==> src/rtl/dppm_frame_encoder_pkg.sv <==
// rtl/dppm_frame_encoder_pkg.sv - shared FSM states, LED levels and LED decode for the D-PPM encoder
package dppm_frame_encoder_pkg;

  typedef enum logic [2:0] {
    ST_IDLE  = 3'd0,
    ST_PRE   = 3'd1,
    ST_START = 3'd2,
    ST_GAP   = 3'd3,
    ST_PULSE = 3'd4,
    ST_DONE  = 3'd5
  } state_t;

  localparam logic LED_ON  = 1'b1;
  localparam logic LED_OFF = 1'b0;

  // LED level a state drives; in the preamble only the pulse half of each pair lights the LED
  function automatic logic led_level(input state_t s, input logic pre_low);
    if (s == ST_START || s == ST_PULSE || (s == ST_PRE && !pre_low)) begin
      return LED_ON;
    end
    return LED_OFF;
  endfunction

endpackage

==> src/rtl/dppm_interval_timer.sv <==
// rtl/dppm_interval_timer.sv - up-counting interval timer with load, end-of-interval strobe and pause
module dppm_interval_timer #(
  parameter int COUNTER_SIZE = 8
) (
  input  logic                    clock,
  input  logic                    reset,
  input  logic                    enable,
  input  logic                    load,
  input  logic [COUNTER_SIZE-1:0] target,
  output logic                    done
);

  logic [COUNTER_SIZE-1:0] count;

  // Restart at zero on load, otherwise advance one per enabled cycle and hold while paused
  always_ff @(posedge clock) begin
    if (reset) begin
      count <= '0;
    end else if (load) begin
      count <= '0;
    end else if (enable) begin
      count <= count + 1'b1;
    end
  end

  // Strobe in the last cycle of a target-cycle interval; never while paused
  assign done = enable && (count == target - 1'b1);

endmodule

==> src/rtl/dppm_frame_encoder.sv <==
// rtl/dppm_frame_encoder.sv - D-PPM frame transmitter; optional preamble under LIGHTIO_PREAMBLE_EN
module dppm_frame_encoder
  import dppm_frame_encoder_pkg::*;
#(
  parameter int FRAME_SIZE    = 32,
  parameter int SYM_BITS      = 1,
  parameter int COUNTER_SIZE  = 8,
  parameter int INTERVAL_BASE = 4,
  parameter int INTERVAL_STEP = 4,
  parameter int PULSE_WIDTH   = 1,
  parameter int PREAMBLE_LEN  = 4
) (
  input  logic                  clock,
  input  logic                  reset,
  input  logic                  enable,
  input  logic [FRAME_SIZE-1:0] frame_data,
  input  logic                  frame_valid,
  output logic                  frame_ready,
  output logic                  led,
  output logic                  busy,
  output logic                  irq
);

  localparam int NUM_SYMS     = FRAME_SIZE / SYM_BITS;
  localparam int SYM_CNT_W    = $clog2(NUM_SYMS + 1);
  localparam int MAX_INTERVAL = INTERVAL_BASE + (2 ** SYM_BITS - 1) * INTERVAL_STEP + PULSE_WIDTH;

  // Elaboration-time guard: counter must not wrap and the frame must split into whole symbols
  if (MAX_INTERVAL >= 2 ** COUNTER_SIZE || FRAME_SIZE % SYM_BITS != 0 || SYM_BITS < 1 || SYM_BITS > 4 ||
      INTERVAL_BASE < 1 || INTERVAL_STEP < 1 || PULSE_WIDTH < 1) begin : g_bad_config
    $error("dppm_frame_encoder: illegal parameter set");
  end

  state_t                  state, next_state;
  logic [FRAME_SIZE-1:0]   shreg;
  logic [SYM_CNT_W-1:0]    sym_cnt;
  logic                    led_q;
  logic                    accept;
  logic                    active;
  logic                    last_sym;
  logic                    tmr_done;
  logic                    tmr_load;
  logic [COUNTER_SIZE-1:0] tmr_target;
  logic [COUNTER_SIZE-1:0] gap_target;
  logic                    pre_low_d;

`ifdef LIGHTIO_PREAMBLE_EN
  localparam int PRE_CNT_W = $clog2(PREAMBLE_LEN + 1);
  logic                 pre_low;
  logic [PRE_CNT_W-1:0] pre_cnt, pre_cnt_d;
`endif

  assign active      = (state != ST_IDLE) && (state != ST_DONE);
  assign frame_ready = enable && !reset && !active;
  assign accept      = frame_valid && frame_ready;
  assign busy        = active;
  assign led         = led_q && enable;
  assign last_sym    = (sym_cnt == SYM_CNT_W'(1));
  assign gap_target  = COUNTER_SIZE'(INTERVAL_BASE) +
                       COUNTER_SIZE'(shreg[SYM_BITS-1:0]) * COUNTER_SIZE'(INTERVAL_STEP);
  // Every finished interval (and any idle cycle) restarts the timer for the next one
  assign tmr_load    = tmr_done || !active;

  dppm_interval_timer #(
    .COUNTER_SIZE(COUNTER_SIZE)
  ) u_timer (
    .clock (clock),
    .reset (reset),
    .enable(enable),
    .load  (tmr_load),
    .target(tmr_target),
    .done  (tmr_done)
  );

  // Next state, interval target and preamble sub-phase; a paused timer never strobes so the FSM freezes
  always_comb begin
    next_state = state;
    tmr_target = COUNTER_SIZE'(PULSE_WIDTH);
    pre_low_d  = 1'b0;
`ifdef LIGHTIO_PREAMBLE_EN
    pre_low_d  = pre_low;
    pre_cnt_d  = pre_cnt;
`endif
    unique case (state)
      ST_IDLE, ST_DONE: begin
        if (accept) begin
`ifdef LIGHTIO_PREAMBLE_EN
          next_state = ST_PRE;
          pre_low_d  = 1'b0;
          pre_cnt_d  = '0;
`else
          next_state = ST_START;
`endif
        end
      end
`ifdef LIGHTIO_PREAMBLE_EN
      ST_PRE: begin
        tmr_target = pre_low ? COUNTER_SIZE'(INTERVAL_BASE) : COUNTER_SIZE'(PULSE_WIDTH);
        if (tmr_done) begin
          if (!pre_low) begin
            pre_low_d = 1'b1;
          end else begin
            pre_low_d = 1'b0;
            pre_cnt_d = pre_cnt + 1'b1;
            if (pre_cnt == PRE_CNT_W'(PREAMBLE_LEN - 1)) begin
              next_state = ST_START;
            end
          end
        end
      end
`endif
      ST_START: begin
        if (tmr_done) next_state = ST_GAP;
      end
      ST_GAP: begin
        tmr_target = gap_target;
        if (tmr_done) next_state = ST_PULSE;
      end
      ST_PULSE: begin
        if (tmr_done) next_state = last_sym ? ST_DONE : ST_GAP;
      end
      default: next_state = ST_IDLE;
    endcase
  end

  // State, registered LED, symbol shift register/count and sticky done flag
  always_ff @(posedge clock) begin
    if (reset) begin
      state   <= ST_IDLE;
      led_q   <= LED_OFF;
      shreg   <= '0;
      sym_cnt <= '0;
      irq     <= 1'b0;
    end else begin
      state <= next_state;
      led_q <= led_level(next_state, pre_low_d);
      if (accept) begin
        shreg   <= frame_data;
        sym_cnt <= SYM_CNT_W'(NUM_SYMS);
        irq     <= 1'b0;
      end else if (state == ST_PULSE && tmr_done) begin
        shreg   <= shreg >> SYM_BITS;
        sym_cnt <= sym_cnt - 1'b1;
        if (last_sym) irq <= 1'b1;
      end
    end
  end

`ifdef LIGHTIO_PREAMBLE_EN
  // Preamble pulse/low sub-phase and pulse count
  always_ff @(posedge clock) begin
    if (reset) begin
      pre_low <= 1'b0;
      pre_cnt <= '0;
    end else begin
      pre_low <= pre_low_d;
      pre_cnt <= pre_cnt_d;
    end
  end
`endif

endmodule

==> config.mk <==
export PLATFORM = ihp-sg13g2
export DESIGN_NAME = dppm_frame_encoder
export DESIGN_NICKNAME = d
export VERILOG_FILES = /design/src/rtl/dppm_frame_encoder_pkg.sv /design/src/rtl/dppm_interval_timer.sv /design/src/rtl/dppm_frame_encoder.sv
export SDC_FILE = /design/constraint.sdc
export NUM_CORES = 1
export LEC_CHECK = 0
export BUFFER_PORTS_ARGS = -buffer_cell sg13g2_buf_2
export CELL_PAD_IN_SITES_DETAIL_PLACEMENT = 0
export CELL_PAD_IN_SITES_GLOBAL_PLACEMENT = 1
export CORE_UTILIZATION = 46
export CTS_BUF_LIST = sg13g2_buf_8
export DETAILED_ROUTE_END_ITERATION = 7
export PLACE_DENSITY_LB_ADDON = 0.1
export SLEW_MARGIN = 20
export SYNTH_ARGS = -nofsm -noshare
export SYNTH_HDL_FRONTEND = slang
export SYNTH_SLANG_ARGS = --single-unit
==> constraint.sdc <==
create_clock -name clock -period 1.6 [get_ports clock]
set_input_delay 0.16 -clock clock [delete_from_list [all_inputs] [get_ports clock]]
set_output_delay 0.16 -clock clock [all_outputs]
set_load 0.02 [all_outputs]
# Word level (Yosys, flattened, before mapping)
# Index checks and enable logic that the tools add are counted.
# op_classes
n_addsub,4
eq_ne,10
mux,14
bitwise,1
n_reduce_logical,20
# ops
operator,n
$mux 32,2
$mux 3,5
$mux 6,2
$pmux 3 s4,1
$eq 3x2->1 const B,3
$eq 3x3->1 const B,3
$add 8x1->8 const B,1
$eq 8x8->1,1
$reduce_or 2->1,4
$logic_and 1x1->1,7
$eq 6x1->1 const B,1
$sub 6x1->6 const B,1
$sub 4x1->5 const B,1
$add 3x3->4 const A,1
$mux 4,1
$eq 3x1->1 const B,1
$logic_not 3->1,1
$logic_or 1x1->1,3
$mux 1,3
$ne 3x3->1 const B,1
$reduce_bool 3->1,1
$logic_not 1->1,2
$reduce_and 2->1,1
$reduce_bool 2->1,1
$not 1->1,1
# totals
ff_bits,51

# Logic depth before layout (Yosys ltp)
# Gate-level depths: netlist of the first run.
# depth
ltp_word,14
ltp_mapped,8
depth_no_buf,5

# By module
# A second synthesis of the first run with hierarchy kept.
# unflattened
cells_unflattened,292
area_unflattened_um2,5117.1
# by_module_without_submodules
module,instances,cells_each,area_per_inst_um2
dppm_frame_encoder,1,222,4099.3
dppm_interval_timer,1,70,1017.8

# Worst setup path before layout of the first run
# Ideal clock, no wire load.
# synth_timing
path_kind,register to register
from,reg u_timer.count[3]
to,reg sym_cnt[3]
setup_ns,0.127
arrival_time_ns,1.039
path_slack_ns,0.434
stages_incl_launch_ff,9
n_path_buf,3
path_cell_list,dfrbpq_1 > nor4_2 > and4_1 > buf_8 > and3_1 > buf_8 > buf_8 > nand3b_1 > a21oi_1
# synth_via
elab_chain_cells,3
# synth_rtl
element,line_no,source
from (decl),dppm_interval_timer.sv:13,logic [COUNTER_SIZE-1:0] count;
from (signal assigned),dppm_interval_timer.sv:22,count <= count + 1'b1;
$eq 8x8->1,dppm_interval_timer.sv:27,assign done = enable && (count == target - 1'b1);
$logic_and 1x1->1,dppm_interval_timer.sv:27,
$logic_and 1x1->1,dppm_frame_encoder.sv:141,end else if (state == ST_PULSE && tmr_done) begin
to (signal assigned),dppm_frame_encoder.sv:139,sym_cnt <= SYM_CNT_W'(NUM_SYMS);
to (signal assigned),dppm_frame_encoder.sv:143,sym_cnt <= sym_cnt - 1'b1;
to (decl),dppm_frame_encoder.sv:36,logic [SYM_CNT_W-1:0] sym_cnt;
# Every way passes these cells.
# A chain may end at the register's enable or synchronous reset.

# Worst setup path after layout of the first run
# layout_timing
from,reg u_timer.count[3]
to,reg shreg[22]
# layout_via
elab_chain_cells,4
# layout_rtl
element,line_no,source
$eq 8x8->1,dppm_interval_timer.sv:27,
$logic_and 1x1->1,dppm_interval_timer.sv:27,
$logic_and 1x1->1,dppm_frame_encoder.sv:141,
$reduce_bool 2->1 (no line),--,
to (signal assigned),dppm_frame_encoder.sv:138,shreg <= frame_data;
to (signal assigned),dppm_frame_encoder.sv:142,shreg <= shreg >> SYM_BITS;
to (decl),dppm_frame_encoder.sv:35,logic [FRAME_SIZE-1:0] shreg;
# Every way passes these cells.

==> impl_metrics.json, run 1 <==
{
  "post_synth.cell_area_avg_um2": 16.7,
  "finalClockSkew_ns": 0.00264,
  "period_minus_slack_ns": 1.41,
  "crit_type": "reg -> reg",
  "synth_comb_area_leader": "simple AND/OR/NAND/NOR gates",
  "grt_max_degree": 9,
  "maxSlewViolCount": 0,
  "fin_ws_ns": 0.191,
  "setup_tns_ns": 0,
  "startpoint": "u_timer.count[3]",
  "drt_iter0_markers": 117,
  "p_leak_nw": 287,
  "rsz0062_at_grt": "no",
  "pin_count": 40,
  "syn2layout_area_growth_pct": 18.8,
  "wire_per_inst_um": 20.5,
  "ys_ff_latch": 51,
  "hold_buffers": 0,
  "dieWidth_um": 136,
  "drive_gt1_share_pct": 14.2,
  "synthXorXnorAreaFrac_pct": 3.69,
  "status": "completed",
  "startpoint_type": "flip-flop",
  "fill_cells": 574,
  "placed_cell_area_um2": 5370,
  "antenna_left": 0,
  "global_route.overflow_total": 0,
  "crit_required_ns": 1.65,
  "finalSetupViolations": 0,
  "wl_metal2_mm": 4.38,
  "grt_pass1_vias": 2272,
  "crit_arrival_ns": 1.46,
  "insertion_delay_ns": 0.17,
  "worstPathMaxFanout": 6,
  "r2r-start": "u_timer.count[3]",
  "clock-root-buffer": "buf_8",
  "top_layer_used": "Metal4",
  "grt_pass1_wl_mm": 13.0,
  "drc": 0,
  "stdcell_area_um2": 5610,
  "cts.sinks": 51,
  "io_buffers": 39,
  "drv_fanout": 0,
  "die_y_um": 136,
  "hp-start": "reset",
  "wl_metal3_mm": 3.51,
  "hold_violations": 0,
  "endpoint_kind": "flip-flop",
  "synth_area_um2": 4720,
  "start_util_pct": 47.7,
  "track_usage_pct": 6.19,
  "synth_area_leaders": "dfrbpq_1 (53%), nor2_1 (6.0%), a21oi_1 (5.8%)",
  "drt_pre_antenna_iters": 4,
  "cap_viol_max_count": 0,
  "ys_types": 29,
  "taps": 0,
  "post-place-ws_ns": 0.157,
  "core_area_um2": 9910,
  "slew_headroom_pct": 91.2,
  "gp_congestion": 0.485,
  "tritoncts": "built",
  "rows": 26,
  "clk_pin_slew_ns": 0.03,
  "route.metal4.wl_um": 53,
  "yosysTopAreaCell": "dfrbpq_1",
  "via_per_inst": 5.52,
  "synth_mux_area_share_pct": 0,
  "powerDensity_nw_per_um2": 473,
  "clockBufferDepth": 2,
  "fin_nets": 421,
  "dr_total_vias": 2143,
  "syn_inst": 283,
  "cts_max_level": 3,
  "ys_warn_count": 1,
  "synth_compound_area_share_pct": 12.9,
  "synth-simple-area-share_pct": 24.7,
  "synth-seq-area-share_pct": 52.9,
  "diodes": 0,
  "tightest_slew_ns": 0.221,
  "yosys.area.top_type_share_pct": 52.9,
  "cts_buffers": 9,
  "die_area_um2": 18600,
  "dp_hpwl_mm": 6.22,
  "hold_path_class": "in -> reg",
  "antenna_found_initial": 0,
  "layout_common_cells": "dfrbpq_1 (51), tiehi (51), buf_2 (42)",
  "min_period_over_period_pct": 88.1,
  "wirelength_mm": 7.94,
  "fmax_ghz": 0.709,
  "vdd.ir_drop.worst_uv": 13500
}
## registers in the layout, summed over array words and instances, names as in the netlist
signal and count:
state 3, u_timer.count 8, shreg 32, irq 1
led_q 1, sym_cnt 6
## where the power goes
part | internal [mW] | total [mW] | switching [mW]
Sequential | 1.77 | 1.78 | 0.0124
Combinational | 0.0540 | 0.128 | 0.0738
Clock | 0.423 | 0.741 | 0.317
Total | 2.25 | 2.65 | 0.404
## area by class of cell
cell class                 instances  area, µm²  area share [%]
sequential                        51       2500            44.5
multi-input combinational        205       1950            34.8
timing repair buffer              59        504            8.99
tie                               51        370            6.60
clock buffer                       9        212            3.79
inverter                           8       43.5           0.776
clock inverter                     5       27.2           0.485
## final timing paths
path	to	slack (ns)	depth (start not counted)
setup / recovery	shreg[22]	0.19	8
hold / removal	shreg[12]	0.14	2
setup reg to reg	shreg[22]	0.19	8
hold reg to reg	irq	0.28	2
## cell families (layout without fill, tap and decap cells)
family	Yosys count	after routing
buf+inv	26	81
compound gates	61	61
other cells	1	51
flops	51	51
xor+xnor	12	12
simple gates	132	132
## cells in the mapped netlist
cell type	count
nand3_1	8
a21oi_1	30
nor3_2	2
xor2_1	6
buf_8	5
or3_1	1
nor3_1	5
inv_1	8
nor2b_1	13
buf_2	4
nand2b_1	3
and3_1	4
and2_1	3
dfrbpq_1	51
nand2_1	29
o21ai_1	5
a221oi_1	2
or2_1	5
nand4_1	2
a21oi_2	1
tiehi	1
nor2_1	39
nand3b_1	3
buf_1	9
a22oi_1	23
and4_1	2
xnor2_1	6
nor4_1	12
nor4_2	1
## critical path, cell delays in order, from the launching register on
cell	delay, ns
dfrbpq_1	0.20
nor4_2	0.17
and4_1	0.24
buf_1	0.15
a21oi_2	0.12
buf_1	0.15
buf_1	0.13
nand2_1	0.05
a21oi_1	0.06
## what timing repair did
| item | CTS | global route |
|---|---|---|
| resized for setup | 0 | 1 |
| endpoints found under the setup margin | 0 | 1 |
| setup buffers | 0 | 0 |
## per-stage QoR
step                instances  utilization, %  power (mW)  hold WS (ns)
global route              388            56.6        2.74         0.140
global placement          374            54.2        1.92         0.275
CTS                       388            56.6        2.67         0.135
detailed placement        374            54.2        1.92         0.277
finish                    388            56.6        2.65         0.138
floorplan                 333               -        1.87         0.278
## metal layers
metal | vias to the layer above | track usage (%)
Metal5 | - | 0
Metal3 | 13 | 10.0
Metal1 | 1179 | -
Metal4 | 0 | 0
Metal2 | 951 | 15.4
(Power assumes the default switching activity.)
==> run 2, diff against run 1 <==
CTS_BUF_LIST = unset   (was sg13g2_buf_8)
==> impl_metrics.json, run 2 (synthesis gave the netlist of run 1 again) <==
{
  "stdcell_area_um2": 5530,
  "fmax_ghz": 0.705,
  "cts_buffers": 9,
  "layout_common_cells": "dfrbpq_1 (51), tiehi (51), buf_2 (42)",
  "dieWidth_um": 136,
  "hold_buffers": 0,
  "rows": 26,
  "drc": 0,
  "antenna_left": 0,
  "startpoint": "u_timer.count[3]",
  "crit_type": "reg -> reg",
  "rsz0062_at_grt": "no",
  "p_clk_share_pct": 20.9,
  "multi_input_area_um2": 1950,
  "drv_fanout": 0,
  "register_area_um2": 2500,
  "cts.sinks": 51,
  "dp_cells": 374,
  "period_minus_slack_ns": 1.42,
  "clock-root-buffer": "buf_4",
  "crit_arrival_ns": 1.53,
  "largest_reg_flops": 32,
  "grt_pass1_vias": 2273,
  "syn2layout_area_growth_pct": 17.1,
  "drt_iter0_markers": 131,
  "pin_count": 40,
  "powerDensity_nw_per_um2": 435,
  "fin_nets": 421,
  "netSwitchingFraction_pct": 15.4,
  "p_int_mw": 2.03,
  "r2r-start": "u_timer.count[3]",
  "drt_pre_antenna_iters": 4,
  "die_area_um2": 18600,
  "grt_pass1_wl_mm": 13.0,
  "clk_pin_slew_ns": 0.05,
  "setup_tns_ns": 0,
  "cts_max_level": 3,
  "drive_gt1_share_pct": 14.2,
  "hp-start": "reset",
  "worstRegToRegCells": 8,
  "die_y_um": 136,
  "p_switching_uw": 371,
  "endpoint_kind": "flip-flop",
  "crit_required_ns": 1.72,
  "r2r-end": "shreg[22]",
  "min_period_over_period_pct": 88.7,
  "global_route.overflow_total": 0,
  "wirelength_mm": 7.97,
  "taps": 0,
  "tightest_slew_ns": 0.217,
  "diodes": 0,
  "rrSetupSlack_ns": 0.18,
  "placed_cell_area_um2": 5370,
  "hold_depth": 2,
  "core_area_um2": 9910,
  "dr_total_vias": 2144,
  "worstPathMaxFanout": 6,
  "p_seq_share_pct": 73.8,
  "hold_violations": 0,
  "combinationalPowerShare_pct": 5.3,
  "insertion_delay_ns": 0.23,
  "post-route-util_pct": 55.8,
  "track_usage_pct": 6.25,
  "whs_endpoint": "shreg[12]",
  "finalSetupViolations": 0,
  "dp_hpwl_mm": 6.22,
  "top_register": "shreg",
  "fill_cells": 577,
  "wire_per_inst_um": 20.5,
  "hold_path_class": "in -> reg",
  "start_util_pct": 47.7,
  "p_leak_nw": 290,
  "gp_congestion": 0.485,
  "slew_headroom_pct": 91.3,
  "grt_max_degree": 9,
  "cap_viol_max_count": 0,
  "maxSlewViolCount": 0,
  "startpoint_type": "flip-flop",
  "finalClockSkew_ns": 0.00715,
  "reg_top3": "shreg: 32 flops, u_timer.count: 8 flops, sym_cnt: 6 flops",
  "fin_cells": 388,
  "via_per_inst": 5.53,
  "antenna_found_initial": 0,
  "tritoncts": "built",
  "status": "completed",
  "io_buffers": 39,
  "vdd.ir_drop.worst_uv": 8130,
  "clockBufferDepth": 2
}
[run 2: final cells by class]
type / instances / area share (%)
clock inverter: 5 / 0.492
clock buffer: 9 / 2.36
multi-input combinational: 205 / 35.3
timing repair buffer: 59 / 9.13
inverter: 8 / 0.788
tie: 51 / 6.70
sequential: 51 / 45.2
[run 2: worst max path at each step]
stage | endpoint | depth (start not counted)
detailed placement | shreg[4] | 7
finish | shreg[22] | 8
global route | shreg[4] | 7
floorplan | sym_cnt[3] | 8
CTS | shreg[4] | 7
global placement | shreg[9] | 7
[run 2: critical path, cell delays in order, from the launching register on]
cell	delay, ns
dfrbpq_1	0.21
nor4_2	0.16
and4_1	0.24
buf_1	0.15
a21oi_2	0.12
buf_1	0.15
buf_1	0.14
nand2_1	0.06
a21oi_1	0.07
[run 2: repair_timing]
| action | in CTS | in global routing |
|---|---|---|
| gates resized for setup | 0 | 1 |
| endpoints found under the setup margin | 0 | 1 |
| setup buffers | 0 | 0 |
[run 2: stage by stage]
| step | power (mW) | hold slack (ns) | setup WS, ns |
|---|---|---|---|
| after floorplan | 1.87 | 0.278 | 0.434 |
| after global placement | 1.92 | 0.275 | 0.209 |
| after detailed placement | 1.92 | 0.277 | 0.157 |
| after CTS | 2.42 | 0.0715 | 0.133 |
| after global routing | 2.49 | 0.0608 | 0.0120 |
| final | 2.40 | 0.0731 | 0.182 |
[run 2: layer usage]
layer | GRT usage (%) | routed length (µm)
Metal5 | 0 | 0
Metal4 | 0 | 34
Metal3 | 9.91 | 3520
Metal2 | 15.8 | 4410
[run 2: power by group through the flow]
stage                     clock [mW]  sequential [mW]  combinational (mW)
after floorplan                    0             1.79              0.0800
after global placement             0             1.80               0.127
after detailed placement           0             1.80               0.126
after CTS                      0.518             1.77               0.127
after global routing           0.569             1.77               0.145
final                          0.502             1.77               0.128
==> run 3, diff against run 2 <==
CTS_BUF_LIST = sg13g2_buf_8 sg13g2_buf_16   (was unset)
SLEW_MARGIN = 5   (was 20)
clock period = 1.5 ns   (was 1.6 ns; I/O delays follow)
==> impl_metrics.json, run 3 (synthesis gave the netlist of run 1 again) <==
{
  "period_minus_slack_ns": 1.39,
  "setup_tns_ns": 0,
  "hold_depth": 2,
  "fin_nets": 424,
  "hold_violations": 0,
  "track_usage_pct": 6.30,
  "clock-root-buffer": "buf_8",
  "r2r-end": "shreg[18]",
  "endpoint_kind": "flip-flop",
  "wire_per_inst_um": 20.7,
  "cts_buffers": 9,
  "stdcell_area_um2": 5660,
  "via_per_inst": 5.52,
  "rsz0062_at_grt": "no",
  "post-place-ws_ns": 0.0962,
  "die_y_um": 136,
  "start_util_pct": 47.7,
  "dr_total_vias": 2157,
  "finalClockSkew_ns": 0.00361,
  "reg_top3": "shreg: 32 flops, u_timer.count: 8 flops, sym_cnt: 6 flops",
  "hp-start": "reset",
  "gp_congestion": 0.479,
  "cp.depth": 8,
  "placed_cell_area_um2": 5410,
  "vdd.ir_drop.worst_uv": 7490,
  "antenna_found_initial": 0,
  "global_route.overflow_total": 0,
  "status": "completed",
  "dp_cells": 375,
  "insertion_delay_ns": 0.18,
  "worstPathMaxFanout": 6,
  "drc": 0,
  "worstRegToRegCells": 8,
  "hold_path_class": "in -> reg",
  "pin_count": 40,
  "fmax_ghz": 0.721,
  "grt_pass1_vias": 2270,
  "grt_max_degree": 9,
  "finalHoldWorstSlack_ns": 0.149,
  "wirelength_mm": 8.11,
  "antenna_left": 0,
  "drt_pre_antenna_iters": 4,
  "grt_pass1_wl_mm": 13.1,
  "tritoncts": "built",
  "crit_arrival_ns": 1.44,
  "whs_endpoint": "sym_cnt[5]",
  "cap_viol_max_count": 0,
  "crit_type": "reg -> reg",
  "crit_required_ns": 1.55,
  "clockBufferDepth": 2,
  "p_leak_nw": 285,
  "r2r-start": "u_timer.count[3]",
  "worst-path-buf-inv": 3,
  "powerDensity_nw_per_um2": 501,
  "slew_headroom_pct": 90.7,
  "layout_common_cells": "dfrbpq_1 (51), tiehi (51), buf_2 (41)",
  "top_register": "shreg",
  "io_buffers": 39,
  "die_area_um2": 18600,
  "cp_top_family": "simple AND/OR/NAND/NOR gates",
  "tightest_slew_ns": 0.234,
  "diodes": 0,
  "post-route-util_pct": 57.2,
  "rows": 26,
  "drive_gt1_share_pct": 14.8,
  "drt_iter0_markers": 92,
  "min_period_over_period_pct": 92.5,
  "fin_ws_ns": 0.113,
  "maxSlewViolCount": 0,
  "cp_slowest_stage_delay_ns": 0.26,
  "drv_fanout": 0,
  "syn2layout_area_growth_pct": 19.9,
  "rrSetupSlack_ns": 0.11,
  "cts_max_level": 3,
  "crit_top_cell": "buf_1",
  "clk_pin_slew_ns": 0.03,
  "slowest_stage": "and4_2",
  "dp_hpwl_mm": 6.25,
  "core_area_um2": 9910,
  "dieWidth_um": 136,
  "fin_cells": 391,
  "cp_cell_sequence": "nor4_2 > and4_2 > buf_1 > a21oi_2 > buf_1 > buf_1 > nand2_1 > a21oi_1",
  "startpoint_type": "flip-flop",
  "finalSetupViolations": 0,
  "cts.sinks": 51,
  "taps": 0,
  "largest_reg_flops": 32,
  "total_power_mw": 2.84
}
==> run 3: cell types whose count changed in the layout (fill, tap and decap cells not counted), sizes merged <==
cell / change
buf: +3
==> run 3: worst max-delay path by stage <==
| stage | start | end | slack, ns |
|---|---|---|---|
| 6_report | u_timer.count[3] | shreg[18] | 0.11 |
| 3_5_place_dp | u_timer.count[3] | shreg[8] | 0.1 |
| 2_1_floorplan | u_timer.count[3] | sym_cnt[3] | 0.33 |
| 4_1_cts | u_timer.count[3] | shreg[8] | 0.08 |
| 3_3_place_gp | u_timer.count[3] | shreg[20] | 0.15 |
| 5_1_grt | u_timer.count[3] | shreg[8] | 0.01 |
==> run 3: power by group <==
part	internal, mW	switching, mW
registers	1.89	0.0127
logic	0.0591	0.0800
clock network	0.452	0.346
total	2.40	0.439
==> run 3: layer usage <==
metal   global-route usage [%]  routed length [µm]
Metal4                       0                  67
Metal5                       0                   0
Metal2                    16.4                4590
Metal3                    9.63                3450
==> run 3: final cells by class <==
class	instances	area, µm²
repair buffers	62	557
multi-input cells	205	1950
flip-flops and latches	51	2500
clock inverters	5	27.2
clock buffers	9	212
fillers	574	4240
tie cells	51	370
inverters	8	43.5
==> run 3: worst reg2reg max path, stage delays in order (launching register included) <==
cell and delay [ns]:
dfrbpq_1 0.20, nor4_2 0.19, and4_2 0.26, buf_1 0.13, a21oi_2 0.12, buf_1 0.10
buf_1 0.12, nand2_1 0.07, a21oi_1 0.08
==> run 3: timing repair <==
item / in CTS / in global routing
setup endpoints to repair: 0 / 8
hold buffers: 0 / 0
setup buffers: 0 / 2
resized for setup: 0 / 2
